<file path="config.mk">
export PLATFORM = asap7
export DESIGN_NAME = exe_muldiv
export DESIGN_NICKNAME = d
export VERILOG_FILES = /design/src/rtl/exe_muldiv.sv
export SDC_FILE = /design/constraint.sdc
export NUM_CORES = 1
export LEC_CHECK = 0
export BUFFER_PORTS_ARGS = -buffer_cell BUFx2_ASAP7_75t_R
export CAP_MARGIN = 0
export CELL_PAD_IN_SITES_DETAIL_PLACEMENT = 1
export CELL_PAD_IN_SITES_GLOBAL_PLACEMENT = 2
export CORE_MARGIN = 1
export CORE_UTILIZATION = 45
export CORNER = WC
export CTS_CLUSTER_DIAMETER = 10
export DETAILED_ROUTE_END_ITERATION = 12
export GPL_TIMING_DRIVEN = 1
export HOLD_SLACK_MARGIN = 10.0
export PLACE_DENSITY = 0.93
export RECOVER_POWER = 100
export REMOVE_ABC_BUFFERS = 1
export SKIP_CTS_REPAIR_TIMING = 1
export SYNTH_ARGS = -nofsm -noshare
export SYNTH_HDL_FRONTEND = slang
export SYNTH_SLANG_ARGS = --single-unit
</file>
<file path="constraint.sdc">
# times in ps, capacitances in fF
create_clock -name clk -period 4010 [get_ports clk]
set_input_delay 200.5 -clock clk [delete_from_list [all_inputs] [get_ports clk]]
set_output_delay 200.5 -clock clk [all_outputs]
set_load 2 [all_outputs]
</file>
<file path="src/rtl/exe_muldiv.sv">
// exe_muldiv: iterative RV32M/RV64M multiply/divide unit.
// One bit per cycle: shift-add multiply, restoring divide, both on operand
// magnitudes with a final conditional negation. Divide-by-zero and signed
// overflow bypass the iteration and complete on the cycle after the request.
module exe_muldiv #(
    parameter int XLEN  = 32,
    parameter int CNT_W = 6
) (
    input  logic            clk,
    input  logic            rst_n,
    input  logic            start_i,
    input  logic [2:0]      op_i,
    input  logic [XLEN-1:0] op1_i,
    input  logic [XLEN-1:0] op2_i,
    input  logic [4:0]      reg_wr_addr_i,
    input  logic            abort_i,
    output logic            hold_o,
    output logic            ready_o,
    output logic [XLEN-1:0] result_o,
    output logic            reg_wr_en_o,
    output logic [4:0]      reg_wr_addr_o
);

    localparam logic [1:0] S_IDLE = 2'd0;
    localparam logic [1:0] S_CALC = 2'd1;
    localparam logic [1:0] S_DONE = 2'd2;

    localparam logic [XLEN-1:0]  X_ZERO = {XLEN{1'b0}};
    localparam logic [XLEN-1:0]  X_ONES = {XLEN{1'b1}};
    localparam logic [XLEN-1:0]  X_MIN  = {1'b1, {(XLEN-1){1'b0}}};
    localparam logic [XLEN-1:0]  X_ONE  = {{(XLEN-1){1'b0}}, 1'b1};
    localparam logic [2*XLEN-1:0] P_ONE = {{(2*XLEN-1){1'b0}}, 1'b1};
    localparam logic [CNT_W-1:0] CNT_LAST = CNT_W'(XLEN-1);
    localparam logic [CNT_W-1:0] CNT_ONE  = {{(CNT_W-1){1'b0}}, 1'b1};

    logic [1:0]        state_r;
    logic [CNT_W-1:0]  cnt_r;
    logic [2:0]        op_r;
    logic              neg_r;
    logic [XLEN-1:0]   a_r;       // multiplicand or divisor magnitude
    logic [2*XLEN-1:0] prod_r;    // {acc, multiplier} or {remainder, quotient}
    logic [XLEN-1:0]   result_r;
    logic [4:0]        rd_r;

    logic              op1_sgn_s, op2_sgn_s, s1_s, s2_s, neg_s;
    logic [XLEN-1:0]   mag1_s, mag2_s;
    logic              div_zero_s, div_ovf_s, special_s;
    logic [XLEN-1:0]   spec_res_s;

    logic [XLEN:0]     mul_sum_s;
    logic [XLEN:0]     div_shift_s;
    logic [XLEN:0]     div_diff_s;
    logic [2*XLEN-1:0] prod_nxt_s;
    logic [2*XLEN-1:0] prod_sgn_s;
    logic [XLEN-1:0]   div_sel_s;
    logic [XLEN-1:0]   fin_s;

    // Decode the incoming request: signedness, magnitudes, result sign, special cases.
    always_comb begin
        op1_sgn_s = op_i[2] ? ~op_i[0] : (op_i[1:0] != 2'b11);
        op2_sgn_s = op_i[2] ? ~op_i[0] : ~op_i[1];
        s1_s      = op1_sgn_s & op1_i[XLEN-1];
        s2_s      = op2_sgn_s & op2_i[XLEN-1];
        mag1_s    = s1_s ? ((~op1_i) + X_ONE) : op1_i;
        mag2_s    = s2_s ? ((~op2_i) + X_ONE) : op2_i;
        // Remainder follows the dividend; everything else follows the sign product.
        neg_s      = (op_i[2] & op_i[1]) ? s1_s : (s1_s ^ s2_s);
        div_zero_s = op_i[2] & (op2_i == X_ZERO);
        div_ovf_s  = op_i[2] & ~op_i[0] & (op1_i == X_MIN) & (op2_i == X_ONES);
        special_s  = div_zero_s | div_ovf_s;
        if (div_zero_s) begin
            spec_res_s = op_i[1] ? op1_i : X_ONES;
        end else begin
            spec_res_s = op_i[1] ? X_ZERO : op1_i;
        end
    end

    // One iteration step of the shared shift register.
    always_comb begin
        mul_sum_s   = {1'b0, prod_r[2*XLEN-1:XLEN]} + (prod_r[0] ? {1'b0, a_r} : {(XLEN+1){1'b0}});
        div_shift_s = prod_r[2*XLEN-1:XLEN-1];
        div_diff_s  = div_shift_s - {1'b0, a_r};
        if (op_r[2]) begin
            if (!div_diff_s[XLEN]) begin
                prod_nxt_s = {div_diff_s[XLEN-1:0], prod_r[XLEN-2:0], 1'b1};
            end else begin
                prod_nxt_s = {div_shift_s[XLEN-1:0], prod_r[XLEN-2:0], 1'b0};
            end
        end else begin
            prod_nxt_s = {mul_sum_s, prod_r[XLEN-1:1]};
        end
    end

    // Apply the sign and select the architectural result from the final step.
    always_comb begin
        prod_sgn_s = neg_r ? ((~prod_nxt_s) + P_ONE) : prod_nxt_s;
        div_sel_s  = op_r[1] ? prod_nxt_s[2*XLEN-1:XLEN] : prod_nxt_s[XLEN-1:0];
        if (op_r[2]) begin
            fin_s = neg_r ? ((~div_sel_s) + X_ONE) : div_sel_s;
        end else if (op_r[1:0] == 2'b00) begin
            fin_s = prod_sgn_s[XLEN-1:0];
        end else begin
            fin_s = prod_sgn_s[2*XLEN-1:XLEN];
        end
    end

    // Control FSM and datapath registers; abort returns to IDLE from any state.
    always_ff @(posedge clk or negedge rst_n) begin
        if (!rst_n) begin
            state_r  <= S_IDLE;
            cnt_r    <= {CNT_W{1'b0}};
            op_r     <= 3'b000;
            neg_r    <= 1'b0;
            a_r      <= X_ZERO;
            prod_r   <= {(2*XLEN){1'b0}};
            result_r <= X_ZERO;
            rd_r     <= 5'd0;
        end else if (abort_i) begin
            state_r <= S_IDLE;
        end else begin
            case (state_r)
                S_IDLE: begin
                    if (start_i) begin
                        op_r  <= op_i;
                        neg_r <= neg_s;
                        rd_r  <= reg_wr_addr_i;
                        cnt_r <= {CNT_W{1'b0}};
                        a_r   <= op_i[2] ? mag2_s : mag1_s;
                        prod_r <= {X_ZERO, (op_i[2] ? mag1_s : mag2_s)};
                        if (special_s) begin
                            result_r <= spec_res_s;
                            state_r  <= S_DONE;
                        end else begin
                            state_r  <= S_CALC;
                        end
                    end
                end
                S_CALC: begin
                    prod_r <= prod_nxt_s;
                    cnt_r  <= cnt_r + CNT_ONE;
                    if (cnt_r == CNT_LAST) begin
                        result_r <= fin_s;
                        state_r  <= S_DONE;
                    end
                end
                S_DONE: begin
                    state_r <= S_IDLE;
                end
                default: begin
                    state_r <= S_IDLE;
                end
            endcase
        end
    end

    // An abort arriving in DONE must squash the write-back in the same cycle,
    // so the strobe is gated combinationally rather than registered.
    assign ready_o       = (state_r == S_DONE) & ~abort_i;
    assign reg_wr_en_o   = ready_o;
    assign result_o      = ready_o ? result_r : X_ZERO;
    assign reg_wr_addr_o = ready_o ? rd_r : 5'd0;
    assign hold_o        = ((state_r == S_IDLE) & start_i & ~abort_i) | (state_r == S_CALC);

endmodule

</file>
After elaboration in Yosys (flattened, before gate mapping)
Cells that the tools add are included.
Cells by class
  $add $sub $neg: 7
  eq/ne operators: 11
  mux-type cells: 33
  bitwise gates (word level): 20
  reduce and logical (&&, ||, !) cells: 8
Operators with widths (number)
  $mux W32: 16
  $mux W64: 4
  $pmux W64 S2: 1
  $add A32 B1 Y32 const B: 3
  $not A32 Y32: 3
  $add A64 B1 Y64 const B: 1
  $eq A32 B32 Y1 const B: 2
  $not A64 Y64: 1
  $pmux W32 S2: 1
  $add A32 B32 Y33: 1
  $sub A33 B32 Y33: 1
  $logic_not A32 Y1: 1
  $pmux W6 S2: 1
  $and A1 B1 Y1: 10
  $mux W2: 4
  $ne A2 B2 Y1 const B: 4
  $add A6 B1 Y6 const B: 1
  $eq A6 B5 Y1 const B: 1
  $mux W6: 1
  $ne A3 B3 Y1 const B: 2
  $reduce_and A3 Y1: 2
  $mux W5: 1
  $reduce_and A5 Y1: 1
  $logic_not A2 Y1: 2
  9 further kinds: 14
Storage, ports and cells
  register bits after elaboration: 145
  input bits: 76
  output and inout bits: 40
  word-level logic and storage cells: 87

Longest topological paths before layout
Gate-level depths: netlist of run 1.
  depth in word-level cells: 10
  gate-level depth with buffers: 26
  mapped depth without buffers: 18

Least setup slack after synthesis of run 1
OpenSTA, ideal clock, no wires.
  path type: reg-to-reg
  start: register prod_r[0]
  end: register result_r[28]
  library setup time: 33.3 ps
  data arrival time: 1354.5 ps
  required time: 3976.7 ps
  path slack: 2622.2 ps
  stages on the path, launching flop included: 26
  buffers on the path: 7
  clock period less this slack: 1387.8 ps
  cells stage by stage: DFFASRHQNx1 -> BUFx2 -> BUFx2 -> BUFx2 -> BUFx2 -> BUFx2 -> BUFx2 -> OR3x1 -> FAx1 -> INVx1 -> OR4x1 -> OA21x2 -> AOI211x1 -> AOI221x1 -> OA21x2 -> OA31x2 -> AO31x2 -> OR4x1 -> OR5x1 -> OR4x1 -> OR4x1 -> AO21x1 -> XOR2x2 -> AO221x1 -> OA211x2 -> BUFx2
On the way
  cells in the longest elaborated chain, start to end: 10
  elaborated cells between the ends (all ways): 15
  classes of those cells: add/sub: 3; mux: 10; bitwise: 2
RTL lines
  from (decl): line 41  | logic [2*XLEN-1:0] prod_r;
  from (signal assigned): line 115  | prod_r <= {(2*XLEN){1'b0}};
  from (signal assigned): line 129  | prod_r <= {X_ZERO, (op_i[2] ? mag1_s : mag2_s)};
  from (signal assigned): line 139  | prod_r <= prod_nxt_s;
  $mux W32: line 80  | mul_sum_s = {1'b0, prod_r[2*XLEN-1:XLEN]} + (prod_r[0] ? {1'b0, a_r} : {(XLEN+1){1'b0}});
  $add A32 B32 Y33: line 80
  $mux W64 *: line 83  | if (op_r[2]) begin
  $not A64 Y64 or $mux W32 (tied branches): line 96, 97
  $add A64 B1 Y64 or $not A32 Y32 (tied branches): line 96, 99
  $mux W64 or $add A32 B1 Y32 (tied branches): line 96, 99
  $mux W32, on equally long branches: line 100, 99
  $mux W32 *: line 98  | if (op_r[2]) begin
  $mux W32 *: line 141  | if (cnt_r == CNT_LAST) begin
  $pmux W32 S2 *: line 121  | case (state_r)
  to (signal assigned): line 131  | result_r <= spec_res_s;
  to (signal assigned): line 142  | result_r <= fin_s;
  to (decl): line 42  | logic [XLEN-1:0] result_r;
Mark *: on every way between the ends. The rest lies on a longest branch, timed or not. The select of a mux whose other input is x is not followed.
A chain may end at the register's enable or synchronous reset.

Worst setup path in the final report of run 1
  start: input op2_i[3]
  end: register result_r[28]
On the way
  cells in the longest elaborated chain, start to end: 6
  elaborated cells between the ends (all ways): 11
  classes of those cells: eq/ne: 2; mux: 4; bitwise: 3; reduce/logical: 2
RTL lines
  from (decl): line 14  | input logic [XLEN-1:0] op2_i,
  $logic_not A32 Y1: line 68  | div_zero_s = op_i[2] & (op2_i == X_ZERO);
  $and A1 B1 Y1: line 68
  $mux W32: line 71  | if (div_zero_s) begin
  $mux W32: line 130  | if (special_s) begin
  $mux W32: line 123  | if (start_i) begin
  $pmux W32 S2: line 121
Several ways; a longest one is shown, not always the timed one. The select of a mux whose other input is x is not followed.

==> results of run 1 <==
## path summary, 6_finish.rpt
kind                                end        start  slack, ps  cells past startpoint
max                        result_r[28]     op2_i[3]       2551                     18
min                         result_r[9]  result_r[9]         87                      1
max reg2reg                result_r[29]       a_r[0]       2650                     18
min reg2reg                 result_r[9]  result_r[9]         87                      1
max in group asynchronous    prod_r[24]        rst_n       3288                      3
min in group asynchronous       a_r[11]        rst_n        161                      1
## logic make-up after synthesis
kind of cell	count (synthesis)	synth area share [%]
adder cells (fa/ha/maj)	30	1.22
AND/OR/NAND/NOR	1054	29.4
AO/OA/AOI/OAI	925	32.5
other	1	0.0131
buffers and inverters	410	7.71
XOR/XNOR	264	12.7
flip-flops	145	16.5
## registers in the layout (all words and copies together), names as in the netlist
register and flops:
rd_r 5, neg_r 1, state_r 2, op_r 3, prod_r 64, cnt_r 6, result_r 32, a_r 32
## cell type report
class / instances / area share [%]
Timing Repair Buffer: 150 / 3.25
Clock buffer: 22 / 1.77
Sequential cell: 145 / 15.9
Inverter: 147 / 1.88
Clock inverter: 9 / 0.311
Tie cell: 145 / 1.83
Multi-Input combinational cell: 2273 / 73.0
Tap cell: 251 / 2.11
## cells in the mapped netlist (20+ instances only)
| master | instances |
|---|---|
| NOR3x1 | 21 |
| OR5x1 | 34 |
| AOI211x1 | 20 |
| AO21x1 | 268 |
| OA211x2 | 142 |
| BUFx2 | 258 |
| AOI21x1 | 70 |
| AO31x2 | 24 |
| XOR2x2 | 60 |
| OR2x2 | 93 |
| DFFASRHQNx1 | 145 |
| INVx1 | 147 |
| OA21x2 | 152 |
| AND2x2 | 168 |
| OR3x1 | 130 |
| OAI21x1 | 74 |
| AO221x1 | 22 |
| AO22x1 | 24 |
| AND4x1 | 66 |
| MAJx2 | 28 |
| NAND2x1 | 194 |
| AO32x1 | 48 |
| XNOR2x2 | 204 |
| OR4x1 | 67 |
| NOR2x1 | 144 |
| AND3x1 | 104 |
## worst max-delay path, stage by stage
cell and delay (ps):
BUFx2 31, OR5x1 90, OR5x1 93, OR4x1 78, OR3x1 62, OR3x1 60, OR3x1 64, OR4x1 87
OR4x1 71, OR2x2 45, OR3x1 61, OR3x1 62, OA211x2 66, OR3x1 49, INVx1 212, NAND2x1 100
AO221x1 67, OA211x2 49
## routing by layer
metal | vias to the layer above | wire length (um)
M4 | 190 | 1230
M3 | 2220 | 5350
M2 | 16538 | 3720
M1 | 10142 | -
M5 | 6 | 283
M6 | 4 | 11
M7 | - | 2
## power groups by stage
stage          clock, uW  combinational [uW]  sequential (uW)
6_report            44.0                 483             87.8
5_1_grt             45.5                 496             89.4
4_1_cts             44.3                 475             87.3
3_5_place_dp           0                 473             87.8
3_3_place_gp           0                 467             87.0
2_1_floorplan          0                 404             92.1
## stage by stage
| step | cells | util, % | hold slack [ps] | area (um^2) |
|---|---|---|---|---|
| finish | 3142 | 47.3 | 87.1 | 347 |
| global route | 3142 | 47.3 | 90.4 | 347 |
| CTS | 3142 | 47.3 | 87.1 | 347 |
| detailed placement | 3111 | 46.3 | 87.2 | 340 |
| global placement | 3111 | 46.3 | 86.2 | 340 |
| floorplan | 2710 | - | 82.3 | 321 |
==> results.yml, run 1 <==
cells_and_area:
  fin_nets: 2957
  area_delta_synth_final_pct: 3.86
  n_antenna_cell: 0
  mostFrequentLayoutCells: "AO21x1, XNOR2x2, NAND2x1"
  layout-drive-gt1-share_pct: 38.3
  seqCellArea_um2: 55.0
  fill_cells: 5046
  final_common_cell: "AO21x1"
  multi_input_area_um2: 253
drt:
  avgViaCountPerCell: 9.26
  avgRoutedWirePerCell_um: 3.37
  num_vias: 29100
  drc: 0
  drt-pass1-iter-count: 4
  wirelength_um: 10600
  ant_nets: 0
  drt_iter0_drc: 741
placement:
  dpl.hpwl_um: 8200
  io_buffers: 115
  gp_congestion: 0.653
  dp_slack_ps: 2588
power_and_ir_drop:
  p_sw_uw: 299
  power_frac_seq_pct: 14.3
  leakagePower_uw: 3.66
  p_per_area_mw_per_mm2: 1770
  peakVddDrop_mv: 0.758
  sw_frac_of_total_pct: 48.6
  comb_power_share_pct: 78.6
  pwr-share-clk_pct: 7.2
  p_total_uw: 615
  power.internal_uw: 313
synth:
  synth.top_cells.by_area: "DFFASRHQNx1, XNOR2x2, AO21x1"
  yosys_warnings: 1
  synth_area_um2: 334
  ys_ff_latch: 145
  synth_top_cell_by_area: "DFFASRHQNx1"
  ys_seq_area_share_pct: 16.5
  synth_top_flop_cell: "DFFASRHQNx1"
  synth_top_cell_area_share_pct: 16.5
  yosysUniqueCellTypes: 42
  async_flop_share_pct: 100
  syn_area_per_cell_um2: 0.118
  postSynthCellCount: 2829
global_route:
  grt_pass1_wl_um: 15400
  grt_util_m2_pct: 33.0
  grt_remaining_overflow: 0
  track_usage_pct: 14.4
  busiest_layer: "M2"
  grt_pass1_vias: 25657
  m3_usage_pct: 30.0
  grt_max_degree: 78
  m4_usage_pct: 3.45
outcome:
  status: "finished with violations"
  violations: "slew limit"
sta:
  worst_slew_pin_slew_ps: 511
  period_share_pct: 36.4
  slew_headroom_pct: -59.6
  drv_slew: 220
  clock.fmax_ghz: 0.685
  final.setup.tns_ps: 0
  setup_slack_ps: 2551
  rsz0062_at_grt: "false"
  finalHoldViolCount: 0
  post-route-min-period_ps: 1459
  fin_skew_ps: 13.9
  finalSetupViolCount: 0
clocking:
  htree_levels: 4
  clk_root_buffer_cell: "BUFx8"
  cts_buffers: 17
  cts_tree: "done"
  cts.path.max_buffers: 2
  clock_latency_ps: 125
  clk_pin_slew_worst_paths_ps: 21
  clkSinkCount: 145
die:
  die-area_um2: 855
  initial_utilization_pct: 45.5
  coreArea_um2: 733
  die_w_um: 29.2
  dieHeight_um: 29.2
  ioPinCount: 116
  placement_rows: 100
setup_path:
  cp_data_arrival_time_ps: 1563
  crit_fanout: 30
  cp-start-kind: "input port"
  cp-end-kind: "flip-flop"
  required_ps: 4114
  path_class: "in2reg"
job:
  maxCapViolCount: 0
min_path:
  hold_class: "reg2reg"
No activity file was read; power rests on OpenSTA's default activity.
==> inputs of run 2 (changes only) <==
Settings changed: CORE_UTILIZATION 45 to 37, PLACE_DENSITY 0.93 to 0.82.
Clock period 4010 ps to 1240 ps, I/O delays scaled along.
==> run 2 against run 1 <==
The flow still finishes with violations (slew limit); largest cell class unchanged; critical endpoint is now result_r[12]; die area up 20%; critical path depth unchanged; register-to-register slack worse by 2600 ps; sequential cell count stayed put; clock power rose to 3.3 times the previous value.
==> results.yml, run 2 (synthesized netlist as in run 1, its figures left out) <==
power_and_ir_drop:
  pwr-share-clk_pct: 7.1
  p_total_uw: 2030
  leakagePower_uw: 3.81
  power_frac_seq_pct: 12.3
  sw_frac_of_total_pct: 48.9
  power.internal_uw: 1040
  p_sw_uw: 994
  peakVddDrop_mv: 2.24
  comb_power_share_pct: 80.6
  p_per_area_mw_per_mm2: 5710
cells_and_area:
  largest_register_ffs: 64
  layout-drive-gt1-share_pct: 40.6
  fill_cells: 5666
  regMostFlops: "prod_r"
  fin_nets: 3069
  finalNonFillerCells: 3280
  post-route-util_pct: 40.0
  mostFrequentLayoutCells: "AO21x1, BUFx2, XNOR2x2"
  top_regs: "prod_r (64), a_r (32), result_r (32)"
  area_delta_synth_final_pct: 6.62
  final_common_cell: "AO21x1"
  n_antenna_cell: 0
drt:
  m2Wirelength_um: 4260
  dr_wl_m3_um: 5750
  drt-pass1-iter-count: 4
  wirelength_um: 11400
  highest-signal-layer: "M5"
  drt_iter0_drc: 701
  avgViaCountPerCell: 9.04
  avgRoutedWirePerCell_um: 3.48
  drc: 0
  wl_m4_um: 1100
  ant_nets: 0
  num_vias: 29663
placement:
  dpl.hpwl_um: 8850
  io_buffers: 115
  placed_cells: 3221
  gp_congestion: 0.627
  dp_slack_ps: 25.6
setup_path:
  crit_fanout: 19
  path_cells: "INVx1 -> AO22x1 -> AO32x1 -> AOI211x1 -> OAI21x1 -> NOR2x1 -> BUFx2 -> BUFx2 -> AND4x1 -> OR5x1 -> OAI21x1 -> OR4x1 -> OR3x1 -> OA21x2 -> XNOR2x2 -> AO221x1 -> OA211x2 -> AOI21x1"
  cp-start-kind: "flip-flop"
  cp-end-kind: "flip-flop"
  required_ps: 1324
  crit_path_max_incr_delay_ps: 125
  cp-startpoint: "prod_r[48]"
  crit_family: "compound AO/OA/AOI/OAI gates"
  path_buf_inv: 3
  path_class: "reg2reg"
  cp_slowest_cell: "DFFASRHQNx1"
  cp_data_arrival_time_ps: 1297
  rr_startpoint: "prod_r[48]"
global_route:
  grt_remaining_overflow: 0
  grt_max_degree: 78
  track_usage_pct: 12.8
  grt_pass1_wl_um: 16300
  grt_pass1_vias: 26115
outcome:
  violations: "slew limit"
  status: "finished with violations"
clocking:
  clk_root_buffer_cell: "BUFx8"
  cts_tree: "done"
  cts_buffers: 17
  clk_pin_slew_worst_paths_ps: 20
  htree_levels: 4
  cts.path.max_buffers: 2
  clkSinkCount: 145
  clock_latency_ps: 128
sta:
  rsz0062_at_grt: "false"
  setup_slack_ps: 26.7
  period_share_pct: 97.8
  finalHoldViolCount: 0
  final.setup.tns_ps: 0
  post-route-min-period_ps: 1213
  worst_slew_pin_slew_ps: 522
  drv_slew: 266
  finalSetupViolCount: 0
  slew_headroom_pct: -63.1
  fin_skew_ps: 16.3
  clock.fmax_ghz: 0.824
die:
  die_w_um: 32.0
  die-area_mm2: 0.00103
  ioPinCount: 116
  initial_utilization_pct: 37.5
  placement_rows: 110
  coreArea_um2: 890
  dieHeight_um: 32.0
min_path:
  hp-start: "op1_i[29]"
  hold_class: "in2reg"
job:
  maxCapViolCount: 0
run 2: cell count changes in the layout (fill, tap and decap cells not counted), sizes merged:
cell     change
CKINVDC      -1
BUF        +113
INV          +1
run 2: final cells by class:
cell class	instances	area [um^2]	share of cell area (%)
flip-flops and latches	145	55.0	15.4
clock inverters	9	0.846	0.238
well taps	276	8.05	2.26
clock buffers	23	6.34	1.78
multi-input cells	2273	253	71.1
repair buffers	262	19.8	5.56
tie cells	145	6.34	1.78
inverters	147	6.52	1.83
run 2: power by group through the flow:
stage | logic (uW) | registers (uW) | clock network [uW]
6_report | 1640 | 249 | 145
2_1_floorplan | 1300 | 297 | 0
4_1_cts | 1620 | 248 | 146
3_5_place_dp | 1610 | 249 | 0
5_1_grt | 1690 | 253 | 150
3_3_place_gp | 1600 | 248 | 0
run 2: worst reg2reg max path: cells and delay by family, from the launching register on:
kind	cells	stage delay, ps
AOI/OAI and AO/OA	9	442
xor gates and xnor gates	1	52
buffers and inverters	3	223
DFF	1	125
and+or+nand+nor	5	335
run 2: metal layers:
| layer | GRT usage [%] | up-vias |
|---|---|---|
| M1 | - | 10367 |
| M2 | 29.9 | 17135 |
| M3 | 26.9 | 1984 |
| M4 | 2.85 | 177 |
| M5 | 2.52 | 0 |
| M6 | 0 | 0 |
| M7 | 0 | - |
run 2: through the flow:
step / area [um^2] / hold slack, ps
floorplan: 321 / 33.8
global placement: 347 / 87.3
detailed placement: 347 / 87.1
finish: 356 / 16.5
CTS: 355 / -41.4
global route: 356 / 11.2
run 2: final timing paths:
path | endpoint | cells after the start | slack (ps)
setup / recovery | result_r[12] | 18 | 27
hold / removal | result_r[29] | 4 | 16
setup reg to reg | result_r[12] | 18 | 27
hold reg to reg | prod_r[28] | 1 | 87
max in group asynchronous | prod_r[48] | 5 | 946
min in group asynchronous | prod_r[53] | 5 | 75
==> inputs of run 3 (changes only) <==
Settings changed: CORE_UTILIZATION 37 to 42, PLACE_DENSITY 0.82 to 0.88.
Clock period 1240 ps to 1320 ps, I/O delays scaled along.
==> run 3 against run 2 <==
The flow still finishes with violations (slew limit); worst setup slack better by 41 ps; sequential share of layout area is 0.20 points higher; combinational power is 8% lower; sequential cell count stayed put; sequential power hardly changed; critical path depth is 1 lower; first-iteration DRC count is 2.3% higher; clock skew is 5.1 ps lower; register-to-register slack better by 41 ps; cell count is 2.1% lower; die area is 11% lower; non-clock buffer count is 54 lower.
==> results.yml, run 3 (synthesized netlist as in run 1, its figures left out) <==
global_route:
  grt_max_degree: 78
  track_usage_pct: 14.3
  grt_pass1_vias: 26289
  grt_remaining_overflow: 0
  grt_pass1_wl_um: 15900
drt:
  avgViaCountPerCell: 9.18
  wirelength_um: 11100
  num_vias: 29471
  ant_nets: 0
  avgRoutedWirePerCell_um: 3.45
  dr_wl_m3_um: 5640
  wl_m4_um: 1110
  drt_iter0_drc: 717
  m2Wirelength_um: 4000
  drt-pass1-iter-count: 5
  drc: 0
sta:
  slew_headroom_pct: -59.7
  fin_skew_ps: 11.2
  worst_slew_pin_slew_ps: 511
  drv_slew: 204
  period_share_pct: 94.9
  finalHoldViolCount: 0
  post-route-min-period_ps: 1253
  rsz0062_at_grt: "false"
  finalSetupViolCount: 0
  clock.fmax_ghz: 0.798
job:
  maxCapViolCount: 0
power_and_ir_drop:
  p_per_area_mw_per_mm2: 5360
  peakVddDrop_mv: 1.76
  p_total_uw: 1880
  leakagePower_uw: 3.74
cells_and_area:
  area_delta_synth_final_pct: 5.26
  mostFrequentLayoutCells: "AO21x1, XNOR2x2, NAND2x1, BUFx2, AND2x2"
  n_antenna_cell: 0
  fin_nets: 3015
  seqCellArea_um2: 55.0
  fill_cells: 5253
  top_regs: "prod_r (64), a_r (32), result_r (32)"
  post-route-util_pct: 44.5
  finalNonFillerCells: 3211
  multi_input_area_um2: 253
  largest_register_ffs: 64
  regMostFlops: "prod_r"
  layout-drive-gt1-share_pct: 39.5
  final_common_cell: "AO21x1"
clocking:
  clock_latency_ps: 123
  clk_pin_slew_worst_paths_ps: 21
  htree_levels: 4
  cts.path.max_buffers: 2
  clk_root_buffer_cell: "BUFx8"
  cts_buffers: 17
  cts_tree: "done"
  clkSinkCount: 145
setup_path:
  path_class: "reg2reg"
  rr_startpoint: "prod_r[49]"
  cp-end-kind: "flip-flop"
  setup.worst_path.end: "result_r[29]"
  cp-start-kind: "flip-flop"
  cp_data_arrival_time_ps: 1335
  crit_fanout: 31
  reg2regPathDepth: 17
  required_ps: 1402
  reg2reg_to: "result_r[29]"
  reg2reg_slack_ps: 67
  cp-startpoint: "prod_r[49]"
min_path:
  hold_class: "in2reg"
die:
  initial_utilization_pct: 42.3
  die-area_um2: 911
  dieHeight_um: 30.2
  ioPinCount: 116
  die_w_um: 30.2
  placement_rows: 104
  coreArea_um2: 790
placement:
  placed_cells: 3161
  io_buffers: 115
  gp_congestion: 0.650
  dpl.hpwl_um: 8600
outcome:
  violations: "slew limit"
  status: "finished with violations"
[run 3: cell count changes in the layout (fill, tap and decap cells not counted), sizes merged]
cell	previous run	this run
BUF	285	227
INV	156	159
CKINVDC	0	1
[run 3: how the worst min path moves through the flow]
stage                      from            to  slack (ps)  cells after the start
2_1_floorplan             rst_n        a_r[0]          38                      0
3_3_place_gp        result_r[5]   result_r[5]          86                      1
3_5_place_dp         prod_r[28]    prod_r[28]          88                      1
4_1_cts        reg_wr_addr_i[4]       rd_r[4]         -34                      2
5_1_grt               op1_i[13]  result_r[13]          12                      4
6_report              op1_i[13]  result_r[13]          14                      4
[run 3: where the power goes]
group	switching (uW)	internal, uW
Sequential	78.5	167
Clock	54.7	75.3
Combinational	792	711
[run 3: critical path, cell delays in order, from the launching register on]
cell         delay [ps]
DFFASRHQNx1         146
XNOR2x2              69
AND2x2               44
AO32x1               75
AOI211x1             58
OAI21x1              63
NOR2x1               55
BUFx5                72
AND4x1               41
OR5x1               106
OA21x2               57
OR4x1                91
OR4x1                86
OR4x1                72
AND3x1               31
OR3x1                43
OA211x2              58
OAI22x1              27
[run 3: area by class of cell]
class                   instances  share of cell area, %
clock buffers                  19                   1.58
clock inverters                13                  0.427
inverters                     147                   1.85
multi-input cells            2273                   72.0
flip-flops and latches        145                   15.6
well taps                     261                   2.17
tie cells                     145                   1.81
repair buffers                208                   4.50
[run 3: metrics by stage]
stage               setup TNS (ps)  cell area, um^2  hold slack [ps]  setup slack [ps]
floorplan                   -31074              321             37.8              -662
global placement                 0              343             86.2               105
detailed placement               0              343             88.2              88.8
CTS                              0              350            -34.2               101
global route                     0              351             11.9              46.0
finish                           0              351             14.5              67.4
[run 3: metal layers]
layer | up-vias | global-route usage, % | part of all wire (%)
M3 | 2129 | 30.3 | 51
M5 | 2 | 3.00 | 2.8
M1 | 10259 | - | -
M4 | 210 | 2.70 | 10
M2 | 16869 | 32.7 | 36
M6 | 2 | 0 | 0
M7 | - | 0.191 | 0.15
